## config.mk

```make
export PLATFORM = ihp-sg13g2
export DESIGN_NAME = key_debounce
export DESIGN_NICKNAME = d
export VERILOG_FILES = /design/src/rtl/key_pkg.sv /design/src/rtl/sync_ff.sv /design/src/rtl/key_debounce.sv
export SDC_FILE = /design/constraint.sdc
export NUM_CORES = 1
export LEC_CHECK = 0
export BUFFER_PORTS_ARGS = -buffer_cell sg13g2_buf_4
export CAP_MARGIN = 20
export CORE_MARGIN = 25
export CORE_UTILIZATION = 60
export DETAILED_ROUTE_END_ITERATION = 16
export HOLD_SLACK_MARGIN = 0.08
export PLACE_DENSITY = 0.92
export SLEW_MARGIN = 10
export SYNTH_ARGS = -nofsm -noshare
export SYNTH_HDL_FRONTEND = slang
export SYNTH_SLANG_ARGS = --single-unit
```

## constraint.sdc

```tcl
create_clock -name clk -period 1.7 [get_ports clk]
set_input_delay 0.085 -clock clk [delete_from_list [all_inputs] [get_ports clk]]
set_output_delay 0.085 -clock clk [all_outputs]
set_load 0.005 [all_outputs]
```

## src/rtl/key_pkg.sv

```systemverilog
// -----------------------------------------------------------------------------
// key_pkg
// Shared types and helpers for the push-button front end and the downstream
// short/long key classifier.
//   key_db_state_t : debounce FSM state encoding
//   ms_to_cycles   : converts a time in ms to clock cycles at a given clk rate
// -----------------------------------------------------------------------------
package key_pkg;

  typedef enum logic [1:0] {
    IDLE         = 2'd0,
    PRESS_WAIT   = 2'd1,
    PRESSED      = 2'd2,
    RELEASE_WAIT = 2'd3
  } key_db_state_t;

  // Divide first so the intermediate stays within 32 bits for MHz-range clocks.
  function automatic int ms_to_cycles(input int hz, input int ms);
    return ms * (hz / 1000);
  endfunction

endpackage

```

## src/rtl/sync_ff.sv

```systemverilog
// -----------------------------------------------------------------------------
// sync_ff
// Generic N-flop synchroniser for a single asynchronous bit.
//   clk : destination clock
//   rst : asynchronous active-high reset, loads RST_VAL into every stage
//   d   : asynchronous input
//   q   : synchronised output (last stage)
// STAGES must be at least 2.
// -----------------------------------------------------------------------------
module sync_ff #(
  parameter int   STAGES  = 2,
  parameter logic RST_VAL = 1'b0
) (
  input  logic clk,
  input  logic rst,
  input  logic d,
  output logic q
);

  logic [STAGES-1:0] chain_q;
  logic [STAGES-1:0] chain_d;

  // Stage 0 captures the pin; each later stage copies its predecessor.
  always_comb begin
    chain_d = {chain_q[STAGES-2:0], d};
  end

  always_ff @(posedge clk or posedge rst) begin
    if (rst) begin
      chain_q <= {STAGES{RST_VAL}};
    end else begin
      chain_q <= chain_d;
    end
  end

  assign q = chain_q[STAGES-1];

endmodule

```

## src/rtl/key_debounce.sv

```systemverilog
// -----------------------------------------------------------------------------
// key_debounce
// Conditions a raw push-button pin: synchronises it into clk, then requires the
// pressed/released level to be stable for CNT_TH consecutive cycles before the
// clean level changes. One-cycle strobes mark each accepted press and release.
//   clk         : system clock, all logic on posedge
//   rst         : asynchronous active-high reset
//   in_btn      : raw button pin, asynchronous to clk
//   out_key     : debounced level, 1 = pressed
//   out_press   : one-cycle strobe on the edge out_key rises
//   out_release : one-cycle strobe on the edge out_key falls
// Handshake: none; strobes are unqualified single-cycle pulses, valid on the
// clock edge where out_key changes, and have no back-pressure.
// -----------------------------------------------------------------------------
module key_debounce
  import key_pkg::*;
#(
  parameter int IN_C_HZ     = 50_000_000,
  parameter int DEBOUNCE_MS = 20,
  parameter int SYNC_STAGES = 2,
  parameter bit ACTIVE_LOW  = 1'b1
) (
  input  logic clk,
  input  logic rst,
  input  logic in_btn,
  output logic out_key,
  output logic out_press,
  output logic out_release
);

  localparam int CNT_TH = ms_to_cycles(IN_C_HZ, DEBOUNCE_MS);
  localparam int CNT_W  = (CNT_TH < 1) ? 1 : $clog2(CNT_TH + 1);
  localparam logic [CNT_W-1:0] CNT_LAST = CNT_W'(CNT_TH - 1);

  if (CNT_TH < 1) begin : g_bad_cnt_th
    $error("key_debounce: debounce threshold must be at least one cycle");
  end
  if (SYNC_STAGES < 2) begin : g_bad_sync
    $error("key_debounce: SYNC_STAGES must be at least 2");
  end

  logic sync_pin;
  logic s_pressed;

  // The chain resets to the released pin level so no false press appears.
  sync_ff #(
    .STAGES  (SYNC_STAGES),
    .RST_VAL (ACTIVE_LOW)
  ) u_sync (
    .clk (clk),
    .rst (rst),
    .d   (in_btn),
    .q   (sync_pin)
  );

  assign s_pressed = sync_pin ^ ACTIVE_LOW;

  key_db_state_t    state_q, state_d;
  logic [CNT_W-1:0] cnt_q, cnt_d;
  logic             key_q, key_d;
  logic             press_q, press_d;
  logic             release_q, release_d;

  always_comb begin
    state_d   = state_q;
    cnt_d     = cnt_q;
    key_d     = key_q;
    press_d   = 1'b0;
    release_d = 1'b0;
    unique case (state_q)
      IDLE: begin
        if (s_pressed) begin
          state_d = PRESS_WAIT;
          cnt_d   = '0;
        end
      end
      PRESS_WAIT: begin
        if (!s_pressed) begin
          // Bounce back to released: drop silently and start over.
          state_d = IDLE;
          cnt_d   = '0;
        end else if (cnt_q == CNT_LAST) begin
          state_d = PRESSED;
          cnt_d   = '0;
          key_d   = 1'b1;
          press_d = 1'b1;
        end else begin
          cnt_d = cnt_q + 1'b1;
        end
      end
      PRESSED: begin
        if (!s_pressed) begin
          state_d = RELEASE_WAIT;
          cnt_d   = '0;
        end
      end
      RELEASE_WAIT: begin
        if (s_pressed) begin
          // Short release glitch: the key never left the pressed level.
          state_d = PRESSED;
          cnt_d   = '0;
        end else if (cnt_q == CNT_LAST) begin
          state_d   = IDLE;
          cnt_d     = '0;
          key_d     = 1'b0;
          release_d = 1'b1;
        end else begin
          cnt_d = cnt_q + 1'b1;
        end
      end
      default: begin
        state_d = IDLE;
        cnt_d   = '0;
        key_d   = 1'b0;
      end
    endcase
  end

  always_ff @(posedge clk or posedge rst) begin
    if (rst) begin
      state_q   <= IDLE;
      cnt_q     <= '0;
      key_q     <= 1'b0;
      press_q   <= 1'b0;
      release_q <= 1'b0;
    end else begin
      state_q   <= state_d;
      cnt_q     <= cnt_d;
      key_q     <= key_d;
      press_q   <= press_d;
      release_q <= release_d;
    end
  end

  assign out_key     = key_q;
  assign out_press   = press_q;
  assign out_release = release_q;

endmodule

```

==> results of run 1 <==
==> Yosys cell counts <==
cell type,count,share of area [%]
sg13g2_inv_1,16,3.4
sg13g2_xor2_1,2,1.1
sg13g2_nand3_1,15,5.3
sg13g2_nand4_1,9,3.8
sg13g2_buf_1,7,2.0
sg13g2_nand2b_1,3,1.1
sg13g2_or3_1,1,0.50
sg13g2_nand2_1,14,4.0
sg13g2_and2_1,6,2.1
sg13g2_and4_1,2,1.1
sg13g2_or3_2,1,0.57
sg13g2_a21o_1,1,0.50
sg13g2_a22oi_1,8,3.4
sg13g2_dfrbpq_1,27,52
sg13g2_xnor2_1,3,1.7
sg13g2_a21oi_1,6,2.1
sg13g2_nor4_2,1,0.85
sg13g2_nand3b_1,2,0.99
sg13g2_nor3_1,4,1.4
sg13g2_or2_1,2,0.71
sg13g2_nor4_1,4,1.7
sg13g2_mux2_1,1,0.71
sg13g2_nor2_1,10,2.8
sg13g2_o21ai_1,18,6.4
==> layout make-up <==
type,instances,area share [%]
Inverter,16,3.20
Multi-Input combinational cell,113,40.4
Clock buffer,5,1.67
Timing Repair Buffer,16,5.93
Clock inverter,1,0.200
Sequential cell,27,48.6
==> what timing repair did <==
action / CTS / global route
gates resized for setup: 0 / 0
endpoints found under the hold margin: 1 / 0
hold buffers: 1 / 0
==> routing by layer <==
metal	vias to the layer above	part of all wire, %
Metal1	622	-
Metal2	514	53
Metal3	56	41
Metal4	0	5.9
Metal5	-	0
==> flip-flops by register name, summed over array words and instances, names as in the netlist <==
| register | count |
|---|---|
| state_q | 2 |
| out_press | 1 |
| out_key | 1 |
| cnt_q | 20 |
| out_release | 1 |
| u_sync.chain_q | 2 |
==> stage by stage <==
stage / instance area (um^2) / total power, W / setup slack, ns
5_1_grt: 2720 / 0.00111 / 0.135
4_1_cts: 2720 / 0.00109 / 0.296
2_1_floorplan: 2560 / 0.000901 / 0.489
6_report: 2720 / 0.00108 / 0.259
3_5_place_dp: 2650 / 0.000913 / 0.309
3_3_place_gp: 2650 / 0.000911 / 0.401
==> power by group <==
group           total, W  internal (W)  switching [W]
clock           0.000185     0.0000610       0.000124
sequential      0.000859      0.000854     0.00000490
combinational  0.0000375     0.0000123      0.0000252
total            0.00108      0.000928       0.000154
==> path summary, 6_finish.rpt <==
path,from,endpoint,slack (ns),cells past startpoint
min reg2reg,u_sync.chain_q[0],u_sync.chain_q[1],0.20,0
min in group asynchronous,rst,cnt_q[2],0.22,2
max,cnt_q[1],cnt_q[18],0.26,5
max reg2reg,cnt_q[1],cnt_q[18],0.26,5
max in group asynchronous,rst,cnt_q[9],1.00,4
min,u_sync.chain_q[0],u_sync.chain_q[1],0.20,0
==> cell families (layout without fill, tap and decap cells) <==
family	count (synthesis)	in the layout	synth area share [%]
simple gates	74	74	27.0
compound gates	33	33	12.4
flops	27	27	51.7
buf+inv	23	38	5.39
xor+xnor	5	5	2.84
mux	1	1	0.709
==> reports/results.md, run 1 <==
| Parameter | Value | Unit |
|:---|:---|:---|
| Run status | finished, final reports clean | - |
| Clock insertion delay at the later pin of the skew report | 0.21 | ns |
| Largest net degree at the start of global routing | 9 | - |
| Worst Setup Path Type | reg -> reg | - |
| Crit path largest cell delay | 0.35 | ns |
| Routability cong. | 0.461 | - |
| Wire length the detailed router placed on Metal2 | 2.08 | mm |
| Worst path slowest cell | sg13g2_nor4_2 | - |
| Metal4 wirelength from detailed routing | 234 | um |
| Register area | 1320 | um^2 |
| Fin crit share | 84.8 | % |
| Max rail drop VDD | 2.91 | mV |
| Classification of the worst-slack hold path | reg -> reg | - |
| Minimum clock period | 1.44 | ns |
| Mean routed wirelength per cell | 22.2 | um |
| Data arrival time of the critical path | 1.54 | ns |
| Clock net sink count | 27 | - |
| Buffers plus inverters on the worst setup path | 0 | - |
| Count of state elements after synthesis | 27 | - |
| Combined area of the multi-input logic cells | 1100 | um^2 |
| Row count | 16 | - |
| Required time reported for the critical path endpoint | 1.80 | ns |
| Syn Nets | 166 | - |
| Buffer levels on the longest clock path | 2 | - |
| Worst path most repeated cell | sg13g2_nand4_1 | - |
| Final setup violation count | 0 | - |
| Layout net count | 182 | - |
| Clock tree root buffer cell | sg13g2_buf_2 | - |
| Num ports | 6 | - |
| Nature of the critical path startpoint | register | - |
| H-tree depth | 2 | - |
| Vias in the first global route | 1123 | - |
| Grt Metal2 use | 11.8 | % |
| Antenna violations before repair | 0 | - |
| Instance count after placement with tap cells included | 171 | - |
| Max Transition Viols Final | 0 | - |
| Post-layout instance count excluding filler cells | 178 | - |
| Layer with the highest usage after global routing | Metal2 | - |
| Global-route wire length before repair | 6.68 | mm |
| Inserted Diodes | 0 | - |
| Via count | 1192 | - |
| First DRT Iteration DRCs | 174 | - |
| Power density of the placed cells | 397 | nW/um^2 |
| Number of buffers created by CTS | 5 | - |
| Seq/Total Area, Yosys | 51.7 | % |
| Pins over their fanout limit | 0 | - |
| Unrepaired setup endpoints after global routing | no | - |
| Die Ht | 115 | um |
| Starting density of the core | 65.3 | % |
| Clock-pin slew reported for the worst setup and hold paths after clock tree synthesis | 0.09 | ns |
| Achievable clock frequency | 694 | MHz |
| Count of cell types in the netlist | 24 | - |
| Post-CTS Setup Bufs | 0 | - |
| Number of well taps | 0 | - |
| Final HPWL DP | 2.98 | mm |
| Count of filler cells inserted in the layout | 172 | - |
| Average instance area after synthesis | 15.7 | um^2 |
| Leakage power | 89.7 | nW |
| Relative slew slack | 85.4 | % |
| Final Hold Vio Count | 0 | - |
| Count of buffers inserted at the top-level ports | 5 | - |
| TritonCTS clock tree | done | - |
| Count of mapped cells out of synthesis | 163 | - |
| Total global routing overflow | 0 | - |
| Share of layout cells above drive strength 1 | 6.74 | % |
| Total routing resource utilization after global routing | 4.31 | % |
| Global routing Metal3 resource utilization | 6.15 | % |
| Worst Tran Pin Value | 0.366 | ns |
| Most used cells in the layout excluding fill and tap cells | 27 x sg13g2_dfrbpq_1, 18 x sg13g2_o21ai_1, 17 x sg13g2_inv_1 | - |
| Share of the core filled with cells in the final layout | 69.4 | % |
| Cell chain of the critical path | nand4_1, nor4_2, nand4_1, xor2_1, o21ai_1 | - |
| Setup TNS | 0 | ns |
| Worst hold slack | 0.200 | ns |
| Family with the most delay on the worst path | simple AND/OR/NAND/NOR gates | - |
| Global routing usage on Metal4 | 0 | % |
| Pre-antenna DRT Iters | 4 | - |
| Count of synthesis-stage warnings from yosys | 1 | - |
| Maximum Capacitance Violations | 0 | - |
| Die X | 115 | um |
| Number of nets with antenna violations after routing | 0 | - |
| Worst clock skew | 0.0162 | ns |
| Signed area change from the synthesized netlist to the final layout | 6.31 | % |
| Sum of routed wire length over all layers | 3.95 | mm |
| Commonest non-fill, non-tap cell in the layout | sg13g2_dfrbpq_1 | - |
| Die outline area | 13300 | um^2 |
| Number of DRC violations after detailed routing | 0 | - |
| Maximum net fanout on the critical path | 6 | - |
| Core Area | 3920 | um^2 |
| Per-cell via count in the routed design | 6.70 | - |
| Post-synthesis instance area | 2560 | um^2 |
| Metal3 WL post-DR | 1.64 | mm |
| Worst setup EP type | register | - |
No activity file was read; power rests on OpenSTA's default activity.
==> run 2, diff against run 1 <==
--- a/config.mk
+++ b/config.mk
@@ -5,13 +5,14 @@
 export SDC_FILE = /design/constraint.sdc
 export NUM_CORES = 1
 export LEC_CHECK = 0
+export ABC_AREA = 1
 export BUFFER_PORTS_ARGS = -buffer_cell sg13g2_buf_4
 export CAP_MARGIN = 20
 export CORE_MARGIN = 25
-export CORE_UTILIZATION = 60
+export CORE_UTILIZATION = 53
 export DETAILED_ROUTE_END_ITERATION = 16
 export HOLD_SLACK_MARGIN = 0.08
-export PLACE_DENSITY = 0.92
+export PLACE_DENSITY = 0.87
 export SLEW_MARGIN = 10
 export SYNTH_ARGS = -nofsm -noshare
 export SYNTH_HDL_FRONTEND = slang
==> constraint.sdc (replaced) <==
create_clock -name clk -period 1.25 [get_ports clk]
set_input_delay 0.0625 -clock clk [delete_from_list [all_inputs] [get_ports clk]]
set_output_delay 0.0625 -clock clk [all_outputs]
set_load 0.005 [all_outputs]
==> run 2 against run 1 <==
  * The run now ends with setup timing unresolved
  * First-iteration DRC count decreased by 35%
  * Non-clock buffer count up 26
  * Count of clock-buffer cells in the layout did not move
  * Register-to-register slack got worse by 0.62 ns
  * Maximum frequency shrank 10%
  * Largest cell class unchanged
==> reports/results.md, run 2 <==
| Parameter | Value | Unit | vs previous |
|:---|:---|:---|:---|
| Number of nets with antenna violations after routing | 0 | - | unchanged |
| Seq/Total Area, Yosys | 54.9 | % | +3.2 points |
| Share of layout cells above drive strength 1 | 19.3 | % | +13 points |
| Final HPWL DP | 3.29 | mm | +10% |
| Post-layout instance count excluding filler cells | 207 | - | +16% |
| Final Hold Vio Count | 0 | - | unchanged |
| Max rail drop VDD | 3.37 | mV | +16% |
| Count of mapped cells out of synthesis | 162 | - | -0.61% |
| Most used cells in the layout excluding fill and tap cells | 32 x sg13g2_inv_1, 31 x sg13g2_buf_1, 26 x sg13g2_dfrbpq_1 | - |  |
| Signed area change from the synthesized netlist to the final layout | 19.0 | % |  |
| Clock insertion delay at the later pin of the skew report | 0.21 | ns | about the same |
| Final setup violation count | 9 | - | +9 |
| Nature of the critical path startpoint | register | - |  |
| Register area | 1320 | um^2 | +0.14% |
| Minimum clock period | 1.61 | ns | +0.168 ns |
| First DRT Iteration DRCs | 113 | - | -35% |
| Sw power | 0.000208 | W | +35% |
| H-tree depth | 2 | - | unchanged |
| Largest net degree at the start of global routing | 9 | - | unchanged |
| Classification of the worst-slack hold path | in -> async | - |  |
| Switching share of total power | 14.2 | % | -0.067 points |
| Instance area at placement | 2660 | um^2 | +0.20% |
| Pins over their fanout limit | 0 | - | unchanged |
| Top cells by instance count after synthesis | 34 x sg13g2_inv_1, 28 x sg13g2_nand2_1, 27 x sg13g2_dfrbpq_1, 19 x sg13g2_o21ai_1, 13 x sg13g2_nand3_1 | - |  |
| Top-area cell type share of the netlist area | 54.9 | % | +3.2 points |
| Total routing resource utilization after global routing | 4.65 | % | +0.33 points |
| Int Power | 0.00126 | W | +36% |
| Commonest non-fill, non-tap cell in the layout | sg13g2_inv_1 | - |  |
| Data arrival time of the critical path | 1.69 | ns | +0.15 ns |
| Count of cell types in the netlist | 19 | - | -21% |
| Count of state elements after synthesis | 27 | - | unchanged |
| Post-synthesis instance area | 2410 | um^2 | -5.8% |
| Instance count after placement with tap cells included | 191 | - | +12% |
| Required time reported for the critical path endpoint | 1.33 | ns | -0.47 ns |
| Most repeated cell in the gate-level netlist after synthesis | sg13g2_inv_1 | - |  |
| Layout net count | 211 | - | +16% |
| Leading area contributor after synthesis | sg13g2_dfrbpq_1 | - |  |
| Cell types occupying the most area after synthesis | sg13g2_dfrbpq_1 55%, sg13g2_nand2_1 8.4%, sg13g2_inv_1 7.7%, sg13g2_o21ai_1 7.1%, sg13g2_nand3_1 4.9% | - |  |
| Share of the core filled with cells in the final layout | 66.9 | % | -2.5 points |
| Count of synthesis-stage warnings from yosys | 1 | - | unchanged |
| Largest register by flop count | cnt_q | - |  |
| Relative contribution of the clock network to total power | 17.1 | % | about the same |
| Worst Setup Path Type | reg -> reg | - |  |
| Vias in the first global route | 1239 | - | +10% |
| Antenna violations before repair | 0 | - | unchanged |
| Flop pwr share | 79.4 | % | about the same |
| Die X | 117 | um | +1.8% |
| TritonCTS clock tree | done | - |  |
| Via count | 1239 | - | +3.9% |
| Core Area | 4290 | um^2 | +9.4% |
| Worst Tran Pin Value | 0.242 | ns | -0.125 ns |
| Unrepaired setup endpoints after global routing | yes | - |  |
| Finished Cell Area | 2870 | um^2 | +5.5% |
| Fin crit share | 129 | % | +44 points |
| Leakage power | 106 | nW | +18% |
| Number of well taps | 0 | - | unchanged |
| Number of DRC violations after detailed routing | 0 | - | unchanged |
| Sum of routed wire length over all layers | 4.46 | mm | +13% |
| Violated checks | setup timing | - |  |
| Mean routed wirelength per cell | 21.5 | um | -3.1% |
| Per-cell via count in the routed design | 5.99 | - | -11% |
| Largest registers | cnt_q: 20 flops, state_q: 2 flops, u_sync.chain_q: 2 flops | - |  |
| Power density of the placed cells | 512 | nW/um^2 | +29% |
| Pre-antenna DRT Iters | 4 | - | unchanged |
| Total global routing overflow | 0 | - | unchanged |
| Worst clock skew | 0.0142 | ns | -0.00203 ns |
| Total Power Consumption | 0.00147 | W | +36% |
| Global-route wire length before repair | 7.20 | mm | +7.8% |
| Achievable clock frequency | 621 | MHz | -10% |
| Die Ht | 117 | um | +1.8% |
| Clock tree root buffer cell | sg13g2_buf_2 | - |  |
| Row count | 17 | - | +1 |
| Count of buffers inserted at the top-level ports | 5 | - | unchanged |
| Inserted Diodes | 0 | - | unchanged |
| Maximum net fanout on the critical path | 5 | - | -1 |
| Worst setup EP type | register | - |  |
| Routability cong. | 0.467 | - | +1.3% |
| Number of buffers created by CTS | 5 | - | unchanged |
| Clock net sink count | 27 | - | unchanged |
| Syn Nets | 165 | - | -0.60% |
| Relative slew slack | 90.4 | % | +5.0 points |
| Buffer levels on the longest clock path | 2 | - | unchanged |
| Max Transition Viols Final | 0 | - | unchanged |
| Final setup slack of the worst path | -0.359 | ns | -0.618 ns |
| Average instance area after synthesis | 14.9 | um^2 | -5.2% |
| Max FFs per register | 20 | - | unchanged |
| Run status | finished, violations left | - |  |
| Num ports | 6 | - | unchanged |
| Starting density of the core | 56.2 | % | -9.1 points |
| Combined area of the multi-input logic cells | 942 | um^2 | -14% |
| Power share of the combinational group | 3.5 | % | about the same |
| Main synth FF type | sg13g2_dfrbpq_1 | - |  |
| Count of filler cells inserted in the layout | 201 | - | +17% |
| Die outline area | 13800 | um^2 | +3.7% |
| Clock-pin slew reported for the worst setup and hold paths after clock tree synthesis | 0.08 | ns | about the same |
| Maximum Capacitance Violations | 0 | - | unchanged |
[run 2: changes by cell type after synthesis, moves of 4 or more]
| cell | delta |
|---|---|
| sg13g2_buf_1 | -4 |
| sg13g2_inv_1 | +18 |
| sg13g2_and2_1 | -6 |
| sg13g2_nor3_2 | +4 |
| sg13g2_a22oi_1 | -7 |
| sg13g2_nand2_1 | +14 |
| sg13g2_nand4_1 | -7 |
[run 2: worst paths after layout]
path,end,start,slack [ns],cells past startpoint
worst max-delay path,cnt_q[19],cnt_q[2],-0.36,12
max in group asynchronous,cnt_q[18],rst,0.79,3
min in group clk,u_sync.chain_q[1],u_sync.chain_q[0],0.20,0
worst max register to register,cnt_q[19],cnt_q[2],-0.36,12
worst min register to register,u_sync.chain_q[1],u_sync.chain_q[0],0.20,0
worst min-delay path,cnt_q[9],rst,0.15,2
[run 2: layer usage]
metal,vias to the layer above,routed length [um],track usage (%)
Metal3,62,1640,6.04
Metal5,-,6,0
Metal1,634,-,-
Metal4,2,325,0.606
Metal2,541,2480,12.9
[run 2: cells by family after synthesis]
| group | share of synthesized area, % |
|---|---|
| and+or+nand+nor | 25.6 |
| AOI/OAI and AO/OA | 10.4 |
| DFF | 54.9 |
| buffers and inverters | 8.58 |
| xor gates and xnor gates | 0.602 |
[run 2: power groups by stage]
stage	sequential (W)	combinational [W]	clock [W]
floorplan	0.00119	0.0000287	0
global placement	0.00119	0.0000452	0
detailed placement	0.00119	0.0000471	0
CTS	0.00116	0.0000493	0.000260
global route	0.00116	0.0000566	0.000296
finish	0.00117	0.0000516	0.000252
[run 2: final cells by class]
class	count	area share [%]
repair buffers	42	12.5
clock inverters	1	0.190
inverters	34	6.76
clock buffers	5	1.58
multi-input cells	98	32.8
flip-flops and latches	27	46.1
[run 2: metrics by stage]
stage | hold WS [ns] | setup slack, ns | setup TNS (ns)
2_1_floorplan | 0.113 | -0.283 | -1.21
3_5_place_dp | 0.185 | -0.303 | -1.55
4_1_cts | 0.139 | -0.331 | -1.84
3_3_place_gp | 0.184 | -0.146 | -0.642
6_report | 0.146 | -0.359 | -2.33
5_1_grt | 0.121 | -0.485 | -4.08
[run 2: worst max-delay path, cell delays in order, from the launching register on]
cell and delay [ns]:
sg13g2_dfrbpq_1 0.20, sg13g2_inv_1 0.05, sg13g2_nor3_2 0.11, sg13g2_nand4_1 0.17, sg13g2_nor3_2 0.12, sg13g2_nand3_1 0.12, sg13g2_nor3_2 0.12, sg13g2_nand3_1 0.13
sg13g2_nor3_2 0.18, sg13g2_nand2_2 0.10, sg13g2_nand2_2 0.04, sg13g2_nand3_1 0.08, sg13g2_nand2_1 0.06
[run 2: what timing repair did]
| action | CTS | global route |
|---|---|---|
| hold endpoints to repair | 1 | 0 |
| hold buffers | 1 | 0 |
| setup buffers | 6 | 7 |
| pin swaps | 2 | 5 |
| setup endpoints to repair | 14 | 16 |
| gates resized for setup | 9 | 15 |
==> run 3, diff against run 2 <==
--- a/config.mk
+++ b/config.mk
@@ -9,11 +9,13 @@
 export BUFFER_PORTS_ARGS = -buffer_cell sg13g2_buf_4
 export CAP_MARGIN = 20
 export CORE_MARGIN = 25
-export CORE_UTILIZATION = 53
+export CORE_UTILIZATION = 59
+export CTS_CLUSTER_SIZE = 8
 export DETAILED_ROUTE_END_ITERATION = 16
 export HOLD_SLACK_MARGIN = 0.08
-export PLACE_DENSITY = 0.87
+export PLACE_DENSITY = 0.91
 export SLEW_MARGIN = 10
 export SYNTH_ARGS = -nofsm -noshare
 export SYNTH_HDL_FRONTEND = slang
 export SYNTH_SLANG_ARGS = --single-unit
+export TNS_END_PERCENT = 50
==> constraint.sdc (replaced) <==
create_clock -name clk -period 1.6 [get_ports clk]
set_input_delay 0.08 -clock clk [delete_from_list [all_inputs] [get_ports clk]]
set_output_delay 0.08 -clock clk [all_outputs]
set_load 0.005 [all_outputs]
==> run 3 against run 2 <==
  * The flow still finishes with violations (setup timing)
  * Global-route usage is 1.2 points higher
  * Final cell count is 6.8% higher
  * Maximum frequency is 5.3% lower
  * Largest power group unchanged
  * Worst setup slack better by 0.26 ns
  * Non-clock buffer count is 14 higher
  * Critical path depth is 2 higher
  * Worst hold slack worse by 0.030 ns
  * Via count is 20% higher
  * Die area is 5.9% lower
  * Clock skew is 0.0046 ns higher
  * Highest routed layer unchanged
  * Cell area is 5.6% higher
  * Power is 21% lower
==> reports/results.md, run 3 (synthesis gave the netlist of run 2 again) <==
| Parameter | Value | Unit | vs previous |
|:---|:---|:---|:---|
| Run status | finished, violations left | - |  |
| Violated checks | setup timing | - |  |
| Switching share of total power | 15.1 | % | +0.96 points |
| H-tree depth | 2 | - | unchanged |
| Largest net degree at the start of global routing | 9 | - | unchanged |
| Pre-antenna DRT Iters | 4 | - | unchanged |
| Via count | 1488 | - | +20% |
| Family with the most delay on the worst path | simple AND/OR/NAND/NOR gates | - |  |
| Minimum clock period | 1.70 | ns | +0.0896 ns |
| Unrepaired setup endpoints after global routing | yes | - |  |
| Buffer levels on the longest clock path | 2 | - | unchanged |
| Share of the core filled with cells in the final layout | 79.1 | % | +12 points |
| Post-layout instance count excluding filler cells | 221 | - | +6.8% |
| Number of DRC violations after detailed routing | 0 | - | unchanged |
| Instance area at placement | 2560 | um^2 | -3.6% |
| Power density of the placed cells | 384 | nW/um^2 | -25% |
| Antenna violations before repair | 0 | - | unchanged |
| Global-route wire length before repair | 8.14 | mm | +13% |
| Clock net sink count | 27 | - | unchanged |
| Worst Setup Path Type | reg -> reg | - |  |
| Buffers plus inverters on the worst setup path | 4 | - | +3 |
| Maximum net fanout on the critical path | 6 | - | +1 |
| Per-cell via count in the routed design | 6.73 | - | +12% |
| Final Hold Vio Count | 0 | - | unchanged |
| Routability cong. | 0.473 | - | +1.4% |
| Pins over their fanout limit | 0 | - | unchanged |
| Number of cell instances on the worst register-to-register path | 14 | - | +2 |
| Signed area change from the synthesized netlist to the final layout | 25.7 | % |  |
| Fin crit share | 106 | % | -23 points |
| Share of layout cells above drive strength 1 | 21.3 | % | +1.9 points |
| Sw power | 0.000176 | W | -15% |
| Final HPWL DP | 2.87 | mm | -13% |
| Inserted Diodes | 0 | - | unchanged |
| Classification of the worst-slack hold path | in -> async | - |  |
| Instance count after placement with tap cells included | 178 | - | -6.8% |
| Total routing resource utilization after global routing | 5.83 | % | +1.2 points |
| Largest register by flop count | cnt_q | - |  |
| Max FFs per register | 20 | - | unchanged |
| First DRT Iteration DRCs | 116 | - | +2.7% |
| Nature of the critical path startpoint | register | - |  |
| Required time reported for the critical path endpoint | 1.69 | ns | +0.36 ns |
| Number of nets with antenna violations after routing | 0 | - | unchanged |
| Vias in the first global route | 1339 | - | +8.1% |
| TritonCTS clock tree | done | - |  |
| Achievable clock frequency | 589 | MHz | -5.3% |
| Clock insertion delay at the later pin of the skew report | 0.22 | ns | about the same |
| Int Power | 0.000988 | W | -22% |
| Core Area | 3830 | um^2 | -11% |
| Max rail drop VDD | 3.03 | mV | -10% |
| Count of buffers inserted at the top-level ports | 5 | - | unchanged |
| Worst clock skew | 0.0188 | ns | +0.00461 ns |
| Layout net count | 225 | - | +6.6% |
| Final setup slack of the worst path | -0.0987 | ns | +0.260 ns |
| Max Transition Viols Final | 0 | - | unchanged |
| Worst path most repeated cell | sg13g2_nor3_2 | - |  |
| Total Power Consumption | 0.00116 | W | -21% |
| Die outline area | 13000 | um^2 | -5.9% |
| R2R Path Start | cnt_q[2] | - |  |
| Total global routing overflow | 0 | - | unchanged |
| Num ports | 6 | - | unchanged |
| Most used cells in the layout excluding fill and tap cells | 42 x sg13g2_buf_1, 31 x sg13g2_inv_1, 24 x sg13g2_dfrbpq_1 | - |  |
| Commonest non-fill, non-tap cell in the layout | sg13g2_buf_1 | - |  |
| Setup TNS | -0.363 | ns | +1.96 ns |
| Row count | 16 | - | -1 |
| Data arrival time of the critical path | 1.79 | ns | +0.10 ns |
| Largest registers | cnt_q: 20 flops, state_q: 2 flops, u_sync.chain_q: 2 flops | - |  |
| Die X | 114 | um | -3.0% |
| Relative slew slack | 91.0 | % | +0.62 points |
| Mean routed wirelength per cell | 25.6 | um | +19% |
| Worst path slowest cell | sg13g2_dfrbpq_2 | - |  |
| Finished Cell Area | 3030 | um^2 | +5.6% |
| Clock-pin slew reported for the worst setup and hold paths after clock tree synthesis | 0.09 | ns | about the same |
| Final setup violation count | 6 | - | -3 |
| Flop pwr share | 78.3 | % | -1.1 points |
| Sum of routed wire length over all layers | 5.65 | mm | +27% |
| Crit path largest cell delay | 0.22 | ns | +0.02 ns |
| Reg-to-Reg End | cnt_q[18] | - |  |
| Cell chain of the critical path | inv_2, nor3_2, nand4_1, buf_2, nor3_2, nand3_1, nor3_2, nand3_1, nor3_2, buf_8, nand2_2, buf_1, nand2_2, o21ai_1 | - |  |
| Worst setup EP type | register | - |  |
| Number of buffers created by CTS | 5 | - | unchanged |
| Die Ht | 114 | um | -3.0% |
| Starting density of the core | 62.9 | % | +6.7 points |
| Leakage power | 74.5 | nW | -29% |
| Reg-to-reg slack, setup | -0.1 | ns | +0.26 ns |
| Worst Tran Pin Value | 0.226 | ns | -0.0156 ns |
| Relative contribution of the clock network to total power | 17.8 | % | +0.7 points |
| Clock tree root buffer cell | sg13g2_buf_2 | - |  |
| Maximum Capacitance Violations | 0 | - | unchanged |
| Number of well taps | 0 | - | unchanged |
| Power share of the combinational group | 3.9 | % | +0.4 points |
| Stages on worst setup path | 14 | - | +2 |
==> run 3: timing repair <==
item                       CTS  global route
pin swaps                    7            11
hold buffers                 1             0
hold endpoints to repair     1             0
setup endpoints to repair    2            21
gates resized for setup      2            30
setup buffers               40            13
==> run 3: area by class of cell <==
class | count | area, um^2
clock buffers | 5 | 45.4
clock inverters | 1 | 5.44
fillers | 130 | 802
inverters | 34 | 196
multi-input cells | 98 | 945
flip-flops and latches | 27 | 1330
repair buffers | 56 | 510
==> run 3: metal layers <==
metal   GRT usage, %  routed length, um
Metal2          15.1               2440
Metal4          1.64               1100
Metal3          7.70               2100
Metal5             0                 16
==> run 3: worst max path at each step <==
stage | to | slack, ns | start
finish | cnt_q[18] | -0.1 | cnt_q[2]
global route | cnt_q[16] | -0.23 | cnt_q[1]
CTS | cnt_q[19] | -0.04 | cnt_q[1]
detailed placement | cnt_q[19] | -0.004 | cnt_q[0]
global placement | cnt_q[19] | 0.12 | cnt_q[1]
floorplan | cnt_q[19] | 0.07 | cnt_q[1]
==> run 3: worst register-to-register path, delay by kind of cell, from the launching register on <==
kind | cells | stage delay, ns
and+or+nand+nor | 9 | 0.94
DFF | 1 | 0.22
AOI/OAI and AO/OA | 1 | 0.05
buffers and inverters | 4 | 0.35
==> run 3: through the flow <==
step | worst slack, ns | hold WS, ns
CTS | -0.0367 | 0.120
global placement | 0.118 | 0.188
global route | -0.228 | 0.103
floorplan | 0.0657 | 0.131
detailed placement | -0.00361 | 0.202
finish | -0.0987 | 0.116
==> run 3: power groups by stage <==
stage / clock, W / sequential, W / combinational, W
after global placement: 0 / 0.000930 / 0.0000335
final: 0.000207 / 0.000912 / 0.0000455
after CTS: 0.000205 / 0.000910 / 0.0000411
after floorplan: 0 / 0.000929 / 0.0000224
after detailed placement: 0 / 0.000930 / 0.0000351
after global routing: 0.000229 / 0.000910 / 0.0000501
